**src/rtl/trap_ctrl_pkg.sv**
```systemverilog
// Shared CSR addresses, field positions and types for the machine-mode trap sequencer.
package trap_ctrl_pkg;
    localparam int Xlen = 32;

    localparam logic [11:0] CSRmstatus = 12'h300;
    localparam logic [11:0] CSRmie     = 12'h304;
    localparam logic [11:0] CSRmip     = 12'h344;

    localparam int MstatusMie  = 3;
    localparam int MstatusMpie = 7;

    localparam int IrqMSoft  = 3;
    localparam int IrqMTimer = 7;
    localparam int IrqMExt   = 11;

    localparam logic [Xlen-1:0] MieMask = Xlen'(12'h888);

    typedef enum logic [1:0] {TrapIdle, TrapDrain, TrapIssue} trap_state_e;

    typedef enum logic [4:0] {
        ExcInstrMisalign = 5'd0,  ExcInstrFault   = 5'd1,  ExcIllegal      = 5'd2,
        ExcBreak         = 5'd3,  ExcLoadMisalign = 5'd4,  ExcLoadFault    = 5'd5,
        ExcStoreMisalign = 5'd6,  ExcStoreFault   = 5'd7,  ExcEcallU       = 5'd8,
        ExcEcallM        = 5'd11, ExcInstrPage    = 5'd12, ExcLoadPage     = 5'd13,
        ExcStorePage     = 5'd15
    } csr_mcause_e;

    // Interrupt mcause with MEI > MSI > MTI priority; caller guarantees one is active.
    function automatic logic [Xlen-1:0] irq_cause(input logic ext, input logic sw);
        logic [Xlen-1:0] c;
        c = '0;
        c[Xlen-1] = 1'b1;
        if (ext)     c[3:0] = 4'(IrqMExt);
        else if (sw) c[3:0] = 4'(IrqMSoft);
        else         c[3:0] = 4'(IrqMTimer);
        return c;
    endfunction
endpackage

```
**src/rtl/trap_ctrl_if.sv**
```systemverilog
// Commit-stage, pipeline-flush and csr-unit signals of the trap sequencer.
interface trap_ctrl_if;
    logic                          instr_valid_i;
    logic                          instr_ready_o;
    logic                          expt_valid_i;
    trap_ctrl_pkg::csr_mcause_e    expt_cause_i;
    logic                          mret_i;
    logic                          csr_we_i;
    logic [11:0]                   csr_addr_i;
    logic [trap_ctrl_pkg::Xlen-1:0] csr_wdata_i;
    logic                          csr_hit_o;
    logic [trap_ctrl_pkg::Xlen-1:0] csr_rdata_o;
    logic                          flush_o;
    logic                          flush_ack_i;
    logic                          trap_valid_o;
    logic [trap_ctrl_pkg::Xlen-1:0] trap_cause_o;
    logic                          trap_is_irq_o;

    modport slave (
        input  instr_valid_i, expt_valid_i, expt_cause_i, mret_i, csr_we_i,
               csr_addr_i, csr_wdata_i, flush_ack_i,
        output instr_ready_o, csr_hit_o, csr_rdata_o, flush_o, trap_valid_o,
               trap_cause_o, trap_is_irq_o
    );

    modport master (
        output instr_valid_i, expt_valid_i, expt_cause_i, mret_i, csr_we_i,
               csr_addr_i, csr_wdata_i, flush_ack_i,
        input  instr_ready_o, csr_hit_o, csr_rdata_o, flush_o, trap_valid_o,
               trap_cause_o, trap_is_irq_o
    );
endinterface

```
**src/rtl/trap_ctrl_irq_sync.sv**
```systemverilog
// Multi-flop synchroniser for the three asynchronous machine interrupt levels.
module irq_sync #(
    parameter int SyncStages = 2
) (
    input  logic       clk_i,
    input  logic       rst_ni,
    input  logic [2:0] d_i,
    output logic [2:0] q_o
);
    logic [SyncStages-1:0][2:0] ff_q;

    always_ff @(posedge clk_i or negedge rst_ni) begin
        if (!rst_ni) ff_q <= '0;
        else         ff_q <= {ff_q[SyncStages-2:0], d_i};
    end

    assign q_o = ff_q[SyncStages-1];
endmodule

```
**src/rtl/trap_ctrl.sv**
```systemverilog
// Machine-mode trap sequencer: owns mstatus.MIE/MPIE, mie, mip and runs the
// flush/drain handshake before issuing one trap request per event.
module trap_ctrl import trap_ctrl_pkg::*; #(
    parameter int   SyncStages = 2,
    parameter logic ResetMie   = 1'b0
) (
    input  logic        clk_i,
    input  logic        rst_ni,
    input  logic        irq_sw_i,
    input  logic        irq_timer_i,
    input  logic        irq_ext_i,
    trap_ctrl_if.slave  bus
);
    trap_state_e     state_q, state_d;
    logic [2:0]      irq_q;
    logic            mie_bit_q, mpie_q, is_irq_q;
    logic [Xlen-1:0] mie_q, mip, mstatus, act, cause_q;
    logic            irq_pend, take, ready, flush, tvalid;
    logic            unused_wdata;

    irq_sync #(.SyncStages(SyncStages)) u_sync (
        .clk_i (clk_i),
        .rst_ni(rst_ni),
        .d_i   ({irq_ext_i, irq_timer_i, irq_sw_i}),
        .q_o   (irq_q)
    );

    always_comb begin
        mip = '0;
        mip[IrqMSoft]  = irq_q[0];
        mip[IrqMTimer] = irq_q[1];
        mip[IrqMExt]   = irq_q[2];
        mstatus = '0;
        mstatus[MstatusMie]  = mie_bit_q;
        mstatus[MstatusMpie] = mpie_q;
    end

    assign act      = mip & mie_q;
    assign irq_pend = mie_bit_q & (|act);
    assign take     = (state_q == TrapIdle) && bus.instr_valid_i && (irq_pend || bus.expt_valid_i);

    always_ff @(posedge clk_i or negedge rst_ni) begin
        if (!rst_ni) state_q <= TrapIdle;
        else         state_q <= state_d;
    end

    always_comb begin
        state_d = state_q;
        ready   = 1'b0;
        flush   = 1'b0;
        tvalid  = 1'b0;
        case (state_q)
            TrapIdle: begin
                // the accepted instruction is squashed, so it must not retire
                ready = !take;
                if (take) state_d = TrapDrain;
            end
            TrapDrain: begin
                flush = 1'b1;
                if (bus.flush_ack_i) state_d = TrapIssue;
            end
            TrapIssue: begin
                tvalid  = 1'b1;
                state_d = TrapIdle;
            end
            default: state_d = TrapIdle;
        endcase
    end

    always_ff @(posedge clk_i or negedge rst_ni) begin
        if (!rst_ni) begin
            mie_bit_q <= ResetMie;
            mpie_q    <= 1'b0;
            mie_q     <= '0;
            cause_q   <= '0;
            is_irq_q  <= 1'b0;
        end else if (state_q == TrapIssue) begin
            mpie_q    <= mie_bit_q;
            mie_bit_q <= 1'b0;
        end else if (state_q == TrapIdle) begin
            if (take) begin
                cause_q  <= irq_pend ? irq_cause(act[IrqMExt], act[IrqMSoft])
                                     : Xlen'(bus.expt_cause_i);
                is_irq_q <= irq_pend;
            end else if (bus.mret_i) begin
                mie_bit_q <= mpie_q;
                mpie_q    <= 1'b1;
            end else if (bus.csr_we_i) begin
                case (bus.csr_addr_i)
                    CSRmstatus: begin
                        mie_bit_q <= bus.csr_wdata_i[MstatusMie];
                        mpie_q    <= bus.csr_wdata_i[MstatusMpie];
                    end
                    CSRmie:  mie_q <= bus.csr_wdata_i & MieMask;
                    default: ;
                endcase
            end
        end
    end

    always_comb begin
        bus.csr_hit_o   = 1'b1;
        bus.csr_rdata_o = '0;
        case (bus.csr_addr_i)
            CSRmstatus: bus.csr_rdata_o = mstatus;
            CSRmie:     bus.csr_rdata_o = mie_q;
            CSRmip:     bus.csr_rdata_o = mip;
            default:    bus.csr_hit_o   = 1'b0;
        endcase
    end

    assign unused_wdata      = ^bus.csr_wdata_i;
    assign bus.instr_ready_o = ready;
    assign bus.flush_o       = flush;
    assign bus.trap_valid_o  = tvalid;
    assign bus.trap_cause_o  = cause_q;
    assign bus.trap_is_irq_o = is_irq_q;
endmodule

```
**src/flat_wrapper.sv**
```systemverilog
// flat-port wrapper written by rule: the top's interface ports become plain ports
module trap_ctrl_flat import trap_ctrl_pkg::*;
#(
    parameter int   SyncStages = 2,
    parameter logic ResetMie   = 1'b0
)
  (clk_i, rst_ni, irq_sw_i, irq_timer_i, irq_ext_i, bus_instr_valid_i, bus_expt_valid_i, bus_expt_cause_i, bus_mret_i, bus_csr_we_i, bus_csr_addr_i, bus_csr_wdata_i, bus_flush_ack_i, bus_instr_ready_o, bus_csr_hit_o, bus_csr_rdata_o, bus_flush_o, bus_trap_valid_o, bus_trap_cause_o, bus_trap_is_irq_o);
  trap_ctrl_if bus_i ();
  input  logic clk_i;
  input  logic rst_ni;
  input  logic irq_sw_i;
  input  logic irq_timer_i;
  input  logic irq_ext_i;
  input wire logic [$bits(bus_i.instr_valid_i)-1:0] bus_instr_valid_i;
  input wire logic [$bits(bus_i.expt_valid_i)-1:0] bus_expt_valid_i;
  input wire logic [$bits(bus_i.expt_cause_i)-1:0] bus_expt_cause_i;
  input wire logic [$bits(bus_i.mret_i)-1:0] bus_mret_i;
  input wire logic [$bits(bus_i.csr_we_i)-1:0] bus_csr_we_i;
  input wire logic [$bits(bus_i.csr_addr_i)-1:0] bus_csr_addr_i;
  input wire logic [$bits(bus_i.csr_wdata_i)-1:0] bus_csr_wdata_i;
  input wire logic [$bits(bus_i.flush_ack_i)-1:0] bus_flush_ack_i;
  output wire logic [$bits(bus_i.instr_ready_o)-1:0] bus_instr_ready_o;
  output wire logic [$bits(bus_i.csr_hit_o)-1:0] bus_csr_hit_o;
  output wire logic [$bits(bus_i.csr_rdata_o)-1:0] bus_csr_rdata_o;
  output wire logic [$bits(bus_i.flush_o)-1:0] bus_flush_o;
  output wire logic [$bits(bus_i.trap_valid_o)-1:0] bus_trap_valid_o;
  output wire logic [$bits(bus_i.trap_cause_o)-1:0] bus_trap_cause_o;
  output wire logic [$bits(bus_i.trap_is_irq_o)-1:0] bus_trap_is_irq_o;
  assign bus_i.instr_valid_i = bus_instr_valid_i;
  assign bus_i.expt_valid_i = bus_expt_valid_i;
  assign bus_i.expt_cause_i = bus_expt_cause_i;
  assign bus_i.mret_i = bus_mret_i;
  assign bus_i.csr_we_i = bus_csr_we_i;
  assign bus_i.csr_addr_i = bus_csr_addr_i;
  assign bus_i.csr_wdata_i = bus_csr_wdata_i;
  assign bus_i.flush_ack_i = bus_flush_ack_i;
  assign bus_instr_ready_o = bus_i.instr_ready_o;
  assign bus_csr_hit_o = bus_i.csr_hit_o;
  assign bus_csr_rdata_o = bus_i.csr_rdata_o;
  assign bus_flush_o = bus_i.flush_o;
  assign bus_trap_valid_o = bus_i.trap_valid_o;
  assign bus_trap_cause_o = bus_i.trap_cause_o;
  assign bus_trap_is_irq_o = bus_i.trap_is_irq_o;
  trap_ctrl #(.SyncStages(SyncStages), .ResetMie(ResetMie)) u_core (.clk_i(clk_i), .rst_ni(rst_ni), .irq_sw_i(irq_sw_i), .irq_timer_i(irq_timer_i), .irq_ext_i(irq_ext_i), .bus(bus_i));
endmodule
```
**config.mk**
```make
export PLATFORM = ihp-sg13g2
export DESIGN_NAME = trap_ctrl_flat
export DESIGN_NICKNAME = d
export VERILOG_FILES = /design/src/rtl/trap_ctrl_pkg.sv /design/src/rtl/trap_ctrl_if.sv /design/src/rtl/trap_ctrl_irq_sync.sv /design/src/rtl/trap_ctrl.sv /design/src/flat_wrapper.sv
export SDC_FILE = /design/constraint.sdc
export NUM_CORES = 1
export LEC_CHECK = 0
export BUFFER_PORTS_ARGS = -buffer_cell sg13g2_buf_4
export CORE_MARGIN = 20
export CORE_UTILIZATION = 34
export CTS_CLUSTER_DIAMETER = 80
export CTS_CLUSTER_SIZE = 6
export DETAILED_ROUTE_END_ITERATION = 10
export PLACE_DENSITY = 0.8
export SLEW_MARGIN = 30
export SYNTH_ARGS = -nofsm -noshare
export SYNTH_HDL_FRONTEND = slang
export SYNTH_SLANG_ARGS = --single-unit
```
**constraint.sdc**
```tcl
create_clock -name clk_i -period 1.1 [get_ports clk_i]
set_input_delay 0.055 -clock clk_i [delete_from_list [all_inputs] [get_ports clk_i]]
set_output_delay 0.055 -clock clk_i [all_outputs]
set_load 0.03 [all_outputs]
```
After elaboration in Yosys (flattened, before gate mapping)
Cells that the tools add are included.
{ "totals": {"out_inout_bits": 69, "regBits": 46, "inputBits": 59, "elab_cells": 58} }
{ "classes": {"mux": 23, "n_bitwise": 5, "n_reduce_logical": 14, "eq_ne": 8} }
{ "op_table": {"columns": ["operator", "n"], "rows": [
  ["$eq 12x10->1 const B", 3],
  ["$pmux 12 s3", 1],
  ["$mux 32", 1],
  ["$reduce_or 32->1", 1],
  ["$mux 1", 16],
  ["$and 12x12->12", 1],
  ["$reduce_and 6->1", 1],
  ["$reduce_bool 3->1", 2],
  ["$mux 2", 2],
  ["$mux 4", 1],
  ["$ne 2x2->1 const B", 2],
  ["$pmux 2 s2", 1],
  ["$reduce_and 4->1", 1],
  ["$mux 3", 1],
  ["$not 1->1", 3],
  ["$reduce_and 3->1", 1],
  ["$reduce_or 3->1", 1],
  ["$eq 2x1->1 const B", 1],
  ["$eq 2x2->1 const B", 1],
  ["$logic_and 1x1->1", 2],
  ["$logic_not 2->1", 1],
  ["$ne 2x1->1 const B", 1],
  ["$reduce_and 2->1", 1],
  ["$reduce_bool 2->1", 1],
  ["3 further kinds", 3]
]} }

Depth between registers and ports, before layout
Gate-level depths: netlist of the first run.
{ "depth": {"word_depth": 8, "ltp_mapped": 6, "ltp_nobuf": 5} }

By module
From an unflattened synthesis of the first run, not the netlist that was laid out.
{ "hier_totals": {"hier_cells": 154, "area_unflattened_um2": 2117.3} }
{ "by_module_without_submodules": {"columns": ["module", "area_each_um2", "cells_each", "instances"], "rows": [
  ["trap_ctrl", 1801.5, 145, 1],
  ["irq_sync", 315.7, 9, 1]
]} }

Worst setup path before layout of the first run
No wires, ideal clock.
{ "synth_path": {"path_type": "input-to-reg", "from": "input bus_csr_addr_i[10]", "to": "register u_core.mie_q[11]", "arrival_ps": 939, "path_buffers": 0, "setup_ps": 118, "required_time_ps": 982, "stages": 5, "setup_slack_ps": 43, "cell_sequence": "nor4_2 -> nand4_1 -> nor4_2 -> nand3_1 -> mux2_1"} }
{ "synth_between": {"elab_chain_cells": 2} }
{ "synth_rtl": {"columns": ["element", "line", "rtl"], "rows": [
  ["start: declaration", "flat_wrapper.sv:19", "input wire logic [$bits(bus_i.csr_addr_i)-1:0] bus_csr_addr_i;"],
  ["$eq 12x10->1", "trap_ctrl.sv:89", "case (bus.csr_addr_i)"],
  ["$reduce_and 6->1 (no source line)", null, null],
  ["end signal: assignment", "trap_ctrl.sv:94", "CSRmie: mie_q <= bus.csr_wdata_i & MieMask;"],
  ["end: declaration", "trap_ctrl.sv:17", "logic [Xlen-1:0] mie_q, mip, mstatus, act, cause_q;"]
]} }
No other way between the ends.
A chain may end at the register's enable or synchronous reset.

Worst setup path after layout of the first run
{ "layout_path": {"from": "register u_core.mie_q[3]", "to": "register u_core.cause_q[3] (netlist: u_core.bus.trap_cause_o[3])"} }
{ "layout_between": {"elab_chain_cells": 6} }
{ "layout_rtl": {"columns": ["element", "line", "rtl"], "rows": [
  ["$and 12x12->12 (*)", "trap_ctrl.sv:38", "assign act = mip & mie_q;"],
  ["$reduce_or 32->1 (*)", "trap_ctrl.sv:39", "assign irq_pend = mie_bit_q & (|act);"],
  ["$and 1x1->1 (*)", "trap_ctrl.sv:39", null],
  ["$logic_or 1x1->1", "trap_ctrl.sv:40", "assign take = (state_q == TrapIdle) && bus.instr_valid_i && (irq_pend || bus.expt_valid_i);"],
  ["$logic_and 1x1->1", "trap_ctrl.sv:40", null],
  ["$reduce_and 3->1 (no source line)", null, null],
  ["end signal: assignment", "trap_ctrl.sv:82", "cause_q <= irq_pend ? irq_cause(act[IrqMExt], act[IrqMSoft])"],
  ["end: declaration", "trap_ctrl.sv:17", null]
]} }
Every way passes the cells marked *; elsewhere a longest branch is shown, timed or not.

==> metrics.yaml, run 1 <==
finish:
  diodes: 0
  area_growth_pct: 43.2
  nets: 269
  instances_no_fill: 209
  drive_above_1_share_pct: 28.2
power_and_ir_drop:
  p_leak_uw: 0.184
  powerDensity_nw_per_um2: 652
  ir_drop_mv: 2.86
synth:
  synth.top_cell.area_share_pct: 45.9
  synth_cell_type_count: 19
  yosysWarnings: 1
  yosysTopAreaCell: "dfrbpq_1"
  ys_ff_latch: 19
  synth_area_um2: 2030
  postSynthCellCount: 146
  synth_area_per_cell_um2: 13.9
  yosysSeqAreaShare_pct: 45.9
  ys_top_cells_by_area: "dfrbpq_1, buf_1, mux2_1"
grt:
  grt_pass1_vias: 985
  grt_max_degree: 9
  grt_pass1_wl_um: 7320
  gr-total-overflow: 0
  antenna_found_initial: 0
  grtUsageTotal_pct: 5.04
clocking:
  cts_inserted_buffers: 5
  clkLatencyLatePin_ps: 180
  path_clk_slew_ps: 40
  h-tree-depth: 2
  cts_root_buf: "buf_4"
  cts_tree: "done"
  clockBufferDepth: 2
  clkSinkCount: 19
detailed_routing:
  dr.pass1.iters: 4
  wl_per_cell_um: 23.9
  drt_iter0_drc: 53
  antenna_left: 0
  num_vias: 887
  post-route-drc-count: 0
  routed_via_density: 4.24
  routed_wl_um: 4990
die:
  fp-row-count: 19
  die_area_um2: 13700
  die_x_um: 117
  core_um2: 5520
  taps: 0
  io_pins: 128
  initial_utilization_pct: 36.8
  die_h_um: 117
setup_path:
  cp_top_family: "compound AO/OA/AOI/OAI gates"
  critPathMostFrequentCell: "o21ai_1"
  start_kind: "flop"
  slowest_delay_ps: 190
  critPathKind: "flop to flop"
  cp.arrival_ps: 1100
  cp_cell_sequence: "a22oi_1 -> o21ai_1 -> o21ai_1 -> buf_2 -> buf_8 -> or2_1 -> nand3_1"
  critPathRequiredTime_ps: 1160
  crit_fanout: 5
  critPathBufInv: 2
  critical_path.endpoint_type: "flop"
  crit_slowest_cell: "dfrbpq_2"
sta:
  rsz0062_at_grt: "yes"
  setup_tns_ps: 0
  maxSlewHeadroom_pct: 90.7
  skew_ps: 4.38
  fmax_ghz: 0.960
  drv_fanout: 0
  hold_ws_ps: 20.5
  min_period_ps: 1040
  fin_crit_sh_pct: 94.7
  setup_viol: 0
  slew_violations: 0
  worst_pin_slew_ps: 234
  hold_violations: 0
placed_design:
  globalplace.congestion: 0.550
  port_buffers: 43
  post-dp-hpwl_um: 4510
  placed_cells: 194
worst_hold_path:
  hold_path_class: "input port to flop"
outcome:
  outcome: "completed"
run:
  maxCapViolCount: 0
-- worst reg2reg max path, stage by stage, from the launching register on --
cell and delay (ps):
dfrbpq_2 190, a22oi_1 110, o21ai_1 130, o21ai_1 150, buf_2 130, buf_8 80, or2_1 70, nand3_1 70
-- through the flow --
step	cell area, um2	utilization (%)	setup slack (ps)	power, uW
detailed placement	2700	48.9	-26.1	1570
CTS	2830	51.2	17.5	1880
floorplan	2420	-	42.6	1400
global placement	2700	48.9	-16.1	1560
global route	2900	52.7	-27.8	1980
finish	2900	52.7	58.4	1890
-- per-layer routing --
metal | track usage, % | wire (um)
Metal4 | 0 | 61
Metal2 | 13.4 | 2820
Metal3 | 7.48 | 2110
Metal5 | 0 | 0
-- cells by family (layout without fill, tap and decap cells) --
kind of cell    after synthesis  count (layout)  share of synthesized area, %
buf+inv                      65              74                          22.5
flops                        19              19                          45.9
compound gates               17              17                          8.13
other cells                   1              55                         0.358
simple gates                 37              37                          16.8
mux                           7               7                          6.26
-- placed cells by master (no fill, tap or decap), types with 6 or more instances in the layout --
master     n
mux2_1     7
o21ai_1    6
buf_1      9
buf_4     48
dfrbpq_1  16
tielo     55
a22oi_1    6
nand2_1    6
inv_1      8
nor2_1     8
-- flip-flops by register name, summed over array words and instances, names as in the netlist --
register	cells
u_core.u_sync.ff_q	3
u_core.mie_q	3
u_core.mie_bit_q	1
u_core.state_q	2
u_core.u_sync.q_o	3
u_core.bus.trap_cause_o	6
u_core.mpie_q	1
-- layout make-up --
| class | instances | area [um2] |
|---|---|---|
| fillers | 312 | 2610 |
| repair buffers | 60 | 813 |
| inverters | 8 | 45.4 |
| multi-input cells | 61 | 633 |
| flip-flops and latches | 19 | 936 |
| clock inverters | 1 | 5.44 |
| tie cells | 55 | 399 |
| clock buffers | 5 | 72.6 |
-- synthesized netlist by cell type --
library cell	n
and2_1	4
nand2_1	6
buf_1	57
nand3_1	5
o21ai_1	6
mux2_1	7
dfrbpq_1	19
a21oi_1	5
tielo	1
inv_1	8
nand2b_1	4
or2_1	1
nor3_1	2
nor2_1	8
nand3b_1	1
a22oi_1	6
nor4_2	2
nor2b_1	3
nand4_1	1
-- timing repair --
| action | 4_1_cts | 5_1_grt |
|---|---|---|
| setup buffers | 0 | 6 |
| hold buffers | 3 | 0 |
| resized for setup | 0 | 8 |
| setup endpoints to repair | 0 | 12 |
| endpoints found under the hold margin | 3 | 0 |
-- report_power, final --
| group | total [uW] | switching, uW | internal (uW) |
|---|---|---|---|
| sequential | 1090 | 42.3 | 1040 |
| combinational | 499 | 298 | 201 |
| clock | 309 | 139 | 169 |
-- worst paths after layout --
kind                       slack [ps]  cells after the start                   from                         end
setup / recovery                   60                      7        u_core.mie_q[3]  u_core.bus.trap_cause_o[3]
hold / removal                     20                      2        bus_flush_ack_i           u_core.state_q[1]
setup reg to reg                   60                      7        u_core.mie_q[3]  u_core.bus.trap_cause_o[3]
hold reg to reg                   190                      0  u_core.u_sync.ff_q[0]        u_core.u_sync.q_o[0]
max in group asynchronous         720                      2                 rst_ni            u_core.mie_q[11]
min in group asynchronous          80                      1                 rst_ni  u_core.bus.trap_cause_o[4]
Note: power is estimated with default switching activity, not from simulation.
==> run 2, diff against run 1 <==
--- a/config.mk
+++ b/config.mk
@@ -5,9 +5,10 @@
 export SDC_FILE = /design/constraint.sdc
 export NUM_CORES = 1
 export LEC_CHECK = 0
+export ABC_AREA = 1
 export BUFFER_PORTS_ARGS = -buffer_cell sg13g2_buf_4
 export CORE_MARGIN = 20
-export CORE_UTILIZATION = 34
+export CORE_UTILIZATION = 35
 export CTS_CLUSTER_DIAMETER = 80
 export CTS_CLUSTER_SIZE = 6
 export DETAILED_ROUTE_END_ITERATION = 10
==> run 2 against run 1 <==
Count of clock-buffer cells in the layout stayed put. Synthesized area is 6.1% higher. Critical path type is now flop to output port. Routed wire length rose by 0.98%. Worst hold slack better by 5.1 ps. Critical endpoint is now bus_instr_ready_o. Sequential power hardly changed. Largest power group unchanged. Global-route usage is essentially flat.
==> metrics.yaml, run 2 <==
sta:
  slew_violations: 0  # unchanged
  maxSlewHeadroom_pct: 91.5  # +0.84 points
  skew_ps: 4.20  # -0.178 ps
  hold_violations: 0  # unchanged
  setup_ws_ps: 102  # +43.9 ps
  setup_viol: 0  # unchanged
  fin_crit_sh_pct: 90.7  # -4.0 points
  worst_pin_slew_ps: 213  # -21.0 ps
  fmax_ghz: 1.00  # +4.4%
  min_period_ps: 998  # -43.9 ps
  drv_fanout: 0  # unchanged
detailed_routing:
  drt_iter0_drc: 46  # -13%
  post-route-drc-count: 0  # unchanged
  routed_via_density: 4.09  # -3.7%
  antenna_left: 0  # unchanged
  wl_per_cell_um: 21.5  # -9.8%
  routed_wl_um: 5040  # +0.98%
  num_vias: 956  # +7.8%
  dr.pass1.iters: 4  # unchanged
setup_path:
  start_kind: "flop"
  reg2regPathDepth: 9  # +2
  reg2reg_to: "u_core.bus.trap_cause_o[3]"
  crit_fanout: 5  # unchanged
  reg2reg_slack_ps: 110  # +50 ps
  critPathKind: "flop to output port"
  critical_path.endpoint_type: "output port"
  reg2reg_from: "u_core.mie_bit_q"
  cp.arrival_ps: 940  # -160 ps
  critPathRequiredTime_ps: 1040  # -120 ps
clocking:
  cts_tree: "done"
  cts_inserted_buffers: 5  # unchanged
  cts_root_buf: "buf_4"
  path_clk_slew_ps: 40  # about the same
  clkLatencyLatePin_ps: 180  # about the same
  clockBufferDepth: 2  # unchanged
  h-tree-depth: 2  # unchanged
  clkSinkCount: 19  # unchanged
power_and_ir_drop:
  ir_drop_mv: 5.17  # +81%
  switching_share_pct: 25.8  # +0.52 points
  switching_power_uw: 486  # +1.3%
  power_frac_comb_pct: 25.6  # -0.7 points
  pwr-share-seq_pct: 57.6  # +0.2 points
  intPower_uw: 1390  # -1.5%
  powerDensity_nw_per_um2: 635  # -2.6%
  p_leak_uw: 0.201  # +9.3%
  clkPwrFrac_pct: 16.8  # +0.5 points
  power_uw: 1880  # -0.76%
die:
  fp-row-count: 20  # +1
  die_x_um: 118  # +1.0%
  io_pins: 128  # unchanged
  initial_utilization_pct: 36.4  # -0.40 points
  die_area_um2: 14000  # +2.0%
  taps: 0  # unchanged
  core_um2: 5910  # +7.2%
  die_h_um: 118  # +1.0%
synth:
  synth_area_per_cell_um2: 12.4  # -11%
  postSynthCellCount: 174  # +19%
  ys_top_cells_by_count: "buf_1, nand2_1, dfrbpq_1"
  ys_ff_latch: 19  # unchanged
  synth_area_um2: 2150  # +6.1%
  synth_ff_type: "dfrbpq_1"
  yosysSeqAreaShare_pct: 43.3  # -2.6 points
  synth_cell_type_count: 21  # +2
  synth.most_common_cell: "buf_1"
  ys_top_cells_by_area: "dfrbpq_1, buf_1, nand2_1"
  synth.top_cell.area_share_pct: 43.3  # -2.6 points
  yosysTopAreaCell: "dfrbpq_1"
  yosysWarnings: 1  # unchanged
outcome:
  outcome: "completed"
grt:
  grt_pass1_wl_um: 7460  # +2.0%
  grt_max_degree: 9  # unchanged
  grt_pass1_vias: 1014  # +2.9%
  antenna_found_initial: 0  # unchanged
  grtUsageTotal_pct: 5.02  # -0.015 points
  gr-total-overflow: 0  # unchanged
placed_design:
  port_buffers: 43  # unchanged
  place_ws_ps: 23.4  # +49.5 ps
  globalplace.congestion: 0.574  # +4.4%
  post-dp-hpwl_um: 4420  # -2.1%
finish:
  diodes: 0  # unchanged
  final_cell_mix: "tielo, buf_4, nand2_1, inv_1, dfrbpq_1"
  nets: 294  # +9.3%
  final_common_cell: "tielo"
  drive_above_1_share_pct: 25.2  # -3.0 points
  fillers: 361  # +16%
  largest_reg_flops: 6  # unchanged
  area_growth_pct: 37.5
worst_hold_path:
  worstHoldEndpoint: "u_core.state_q[1]"
  hold_path_class: "input port to flop"
  hp-start: "bus_flush_ack_i"
  hold_depth: 2  # unchanged
run:
  maxCapViolCount: 0  # unchanged
## run 2: cell count changes after synthesis, sizes merged, moves of 4 or more
cell	before	now
nand2	6	25
inv	8	18
mux2	7	0
nand3	5	11
nand2b	4	0
nor2	8	12
nor2b	3	7
## run 2: kinds of logic (layout without fill, tap and decap cells)
logic type      count (synthesis)  in the layout  share of synthesized area [%]
compound gates                 15             15                           6.82
buf+inv                        75             81                           24.1
flops                          19             19                           43.3
other cells                     1             55                          0.337
simple gates                   64             64                           25.5
## run 2: repair_timing
item	in CTS	in global routing
endpoints found under the hold margin	3	0
endpoints found under the setup margin	0	9
hold buffers	3	0
setup buffers	0	4
gates resized for setup	0	2
## run 2: through the flow
stage	area (um2)	hold slack [ps]	std cells	TNS [ps]	util, %
floorplan	2540	87.2	228	0	-
global placement	2800	148	221	0	47.3
detailed placement	2800	147	221	0	47.3
CTS	2930	20.6	230	0	49.5
global route	2960	11.8	234	-0.944	50.0
finish	2960	25.6	234	0	50.0
## run 2: power by group through the flow
stage	sequential (uW)	clock [uW]	combinational (uW)
2_1_floorplan	1130	0	266
3_3_place_gp	1090	0	457
3_5_place_dp	1090	0	462
4_1_cts	1080	322	469
5_1_grt	1090	346	522
6_report	1080	316	482
## run 2: worst max-delay path: stages, from the launching register on
cell and delay (ps):
dfrbpq_2 200, nand3_1 70, nand2_2 70, nor2_2 70
nand2_2 50, a21oi_1 140, buf_4 160
## run 2: per-layer routing
metal / up-vias / GRT usage, % / routed length [um]
Metal4: 0 / 0 / 2
Metal2: 381 / 13.1 / 2940
Metal3: 2 / 7.68 / 2100
Metal5: - / 0 / 0
Metal1: 573 / - / -
## run 2: layout make-up
type	count	area [um2]	share of cell area, %
Clock buffer	5	72.6	2.45
Clock inverter	1	5.44	0.184
Inverter	18	98.0	3.31
Multi-Input combinational cell	79	695	23.5
Sequential cell	19	933	31.5
Tie cell	55	399	13.5
Timing Repair Buffer	57	757	25.6
## run 2: worst max-delay path by stage
stage                     depth (start not counted)                          to             start  slack, ps
after floorplan                                   7            u_core.mie_q[11]  u_core.mie_bit_q         50
after global placement                            8  u_core.bus.trap_cause_o[3]  u_core.mie_bit_q         40
after detailed placement                          8  u_core.bus.trap_cause_o[3]  u_core.mie_bit_q         20
after global routing                              9  u_core.bus.trap_cause_o[3]  u_core.mie_bit_q       -0.9
after CTS                                         9  u_core.bus.trap_cause_o[3]  u_core.mie_bit_q          2
final                                             6           bus_instr_ready_o  u_core.mie_bit_q        100
==> run 3, diff against run 2 <==
--- a/config.mk
+++ b/config.mk
@@ -13,6 +13,7 @@
 export CTS_CLUSTER_SIZE = 6
 export DETAILED_ROUTE_END_ITERATION = 10
 export PLACE_DENSITY = 0.8
+export REMOVE_ABC_BUFFERS = 1
 export SLEW_MARGIN = 30
 export SYNTH_ARGS = -nofsm -noshare
 export SYNTH_HDL_FRONTEND = slang
==> run 3 against run 2 <==
Worst setup slack got worse by 17 ps. Combinational power hardly changed. Clock power is 1% lower. Utilization shrank 0.31 points. Sequential power about the same. Count of clock-buffer cells in the layout unchanged. Register-to-register slack worse by 20 ps. Die area unchanged. Critical path type is now flop to flop. Critical endpoint is now u_core.mie_bit_q. Highest routed layer unchanged.
==> metrics.yaml, run 3 (synthesis gave the netlist of run 2 again) <==
outcome:
  outcome: "completed"
sta:
  min_period_ps: 1010  # +16.9 ps
  setup_tns_ps: 0  # unchanged
  setup_ws_ps: 85.4  # -16.9 ps
  skew_ps: 1.91  # -2.29 ps
  fmax_ghz: 0.986  # -1.7%
  fin_crit_sh_pct: 92.2  # +1.5 points
  hold_violations: 0  # unchanged
  maxSlewHeadroom_pct: 91.8  # +0.26 points
  setup_viol: 0  # unchanged
  drv_fanout: 0  # unchanged
  rsz0062_at_grt: "yes"
  worst_pin_slew_ps: 206  # -6.64 ps
  slew_violations: 0  # unchanged
setup_path:
  reg2reg_slack_ps: 90  # -20 ps
  cp_cell_sequence: "nand3_1 -> nand2_2 -> nor2_2 -> nand2_2 -> nand3_1 -> buf_2 -> nand3_1 -> nand2_1 -> nand2_1"
  crit_slowest_cell: "dfrbpq_2"
  start_kind: "flop"
  reg2reg_from: "u_core.mie_bit_q"
  critPathRequiredTime_ps: 1170  # +130 ps
  critPathKind: "flop to flop"
  critPathMostFrequentCell: "nand3_1"
  slowest_delay_ps: 210  # about the same
  crit_fanout: 5  # unchanged
  crit_start: "u_core.mie_bit_q"
  critical_path.endpoint_type: "flop"
  cp.arrival_ps: 1080  # +140 ps
finish:
  largest_reg_flops: 6  # unchanged
  utilization_pct: 49.7  # -0.31 points
  drive_above_1_share_pct: 25.5  # +0.33 points
  nets: 291  # -1.0%
  diodes: 0  # unchanged
  area_growth_pct: 36.7
  final_common_cell: "tielo"
  stdcell_area_um2: 2940  # -0.61%
  final_cell_mix: "tielo, buf_4, nand2_1, inv_1, dfrbpq_1"
  fillers: 367  # +1.7%
die:
  taps: 0  # unchanged
  die_x_um: 118  # unchanged
  core_um2: 5910  # unchanged
  initial_utilization_pct: 36.4  # unchanged
  io_pins: 128  # unchanged
  die_h_um: 118  # unchanged
  die_area_um2: 14000  # unchanged
  fp-row-count: 20  # unchanged
detailed_routing:
  metal2Wirelength_um: 2620  # -11%
  routed-wl-metal3_um: 2350  # +12%
  post-route-drc-count: 0  # unchanged
  dr.pass1.iters: 4  # unchanged
  routed_via_density: 4.09  # about the same
  metal4_length_um: 17  # +750%
  num_vias: 944  # -1.3%
  routed_wl_um: 4990  # -1.1%
  wl_per_cell_um: 21.6  # +0.19%
  drt_iter0_drc: 26  # -43%
  antenna_left: 0  # unchanged
clocking:
  clockBufferDepth: 2  # unchanged
  h-tree-depth: 2  # unchanged
  cts_inserted_buffers: 5  # unchanged
  cts_tree: "done"
  clkSinkCount: 19  # unchanged
  path_clk_slew_ps: 40  # about the same
  clkLatencyLatePin_ps: 180  # about the same
  cts_root_buf: "buf_4"
grt:
  grtUsageTotal_pct: 4.93  # -0.088 points
  antenna_found_initial: 0  # unchanged
  gr-total-overflow: 0  # unchanged
  grt_pass1_wl_um: 7200  # -3.5%
  grt_max_degree: 9  # unchanged
  grt_pass1_vias: 1037  # +2.3%
power_and_ir_drop:
  ir_drop_mv: 4.34  # -16%
  p_leak_uw: 0.201  # about the same
  power_uw: 1880  # -0.22%
  powerDensity_nw_per_um2: 638  # +0.40%
placed_design:
  placed_cell_area_um2: 2790  # -0.32%
  place_ws_ps: 47.2  # +23.8 ps
  post-dp-hpwl_um: 4420  # about the same
  globalplace.congestion: 0.537  # -6.6%
  port_buffers: 43  # unchanged
worst_hold_path:
  hold_path_class: "input port to flop"
  hp-start: "bus_flush_ack_i"
run:
  maxCapViolCount: 0  # unchanged
[run 3: cell count changes in the layout (fill, tap and decap cells not counted), sizes merged]
cell | before | now
buf | 59 | 56
[run 3: final cells by class]
class | count | area (um2) | share of cell area (%)
Multi-Input combinational cell | 79 | 700 | 23.8
Clock buffer | 5 | 72.6 | 2.47
Tie cell | 55 | 399 | 13.6
Clock inverter | 1 | 5.44 | 0.185
Sequential cell | 19 | 933 | 31.7
Inverter | 18 | 98.0 | 3.33
Timing Repair Buffer | 54 | 733 | 24.9
[run 3: repair_timing]
item,CTS,global route
endpoints found under the setup margin,1,9
hold buffers,3,0
endpoints found under the hold margin,3,0
resized for setup,1,2
setup buffers,0,2
pin swaps,0,1
[run 3: worst paths after layout]
path | endpoint | cells after the start
worst max-delay path | u_core.mie_bit_q | 9
worst min-delay path | u_core.state_q[0] | 2
worst max register to register | u_core.mie_bit_q | 9
worst min register to register | u_core.u_sync.q_o[1] | 0
max in group asynchronous | u_core.mie_q[11] | 2
min in group asynchronous | u_core.bus.trap_cause_o[1] | 1
[run 3: worst max-delay path: cells and delay by family, from the launching register on]
family                 cells  cell delay [ps]
flip-flops                 1              210
buffers and inverters      1              140
AND/OR/NAND/NOR            8              550
[run 3: through the flow]
step	std cells	hold slack, ps
2_1_floorplan	171	87.2
3_5_place_dp	220	147
4_1_cts	229	18.6
5_1_grt	231	13.4
3_3_place_gp	220	147
6_report	231	23.4
[run 3: report_power, final]
part	total, uW	switching (uW)	internal (uW)
Sequential	1090	41.0	1040
Clock	312	142	169
Combinational	479	301	179
Total	1880	484	1390
[run 3: layer usage]
layer	vias up	part of all wire (%)	GRT usage (%)
Metal5	-	0	0
Metal2	374	53	12.1
Metal1	568	-	-
Metal4	0	0.34	0
Metal3	2	47	8.16
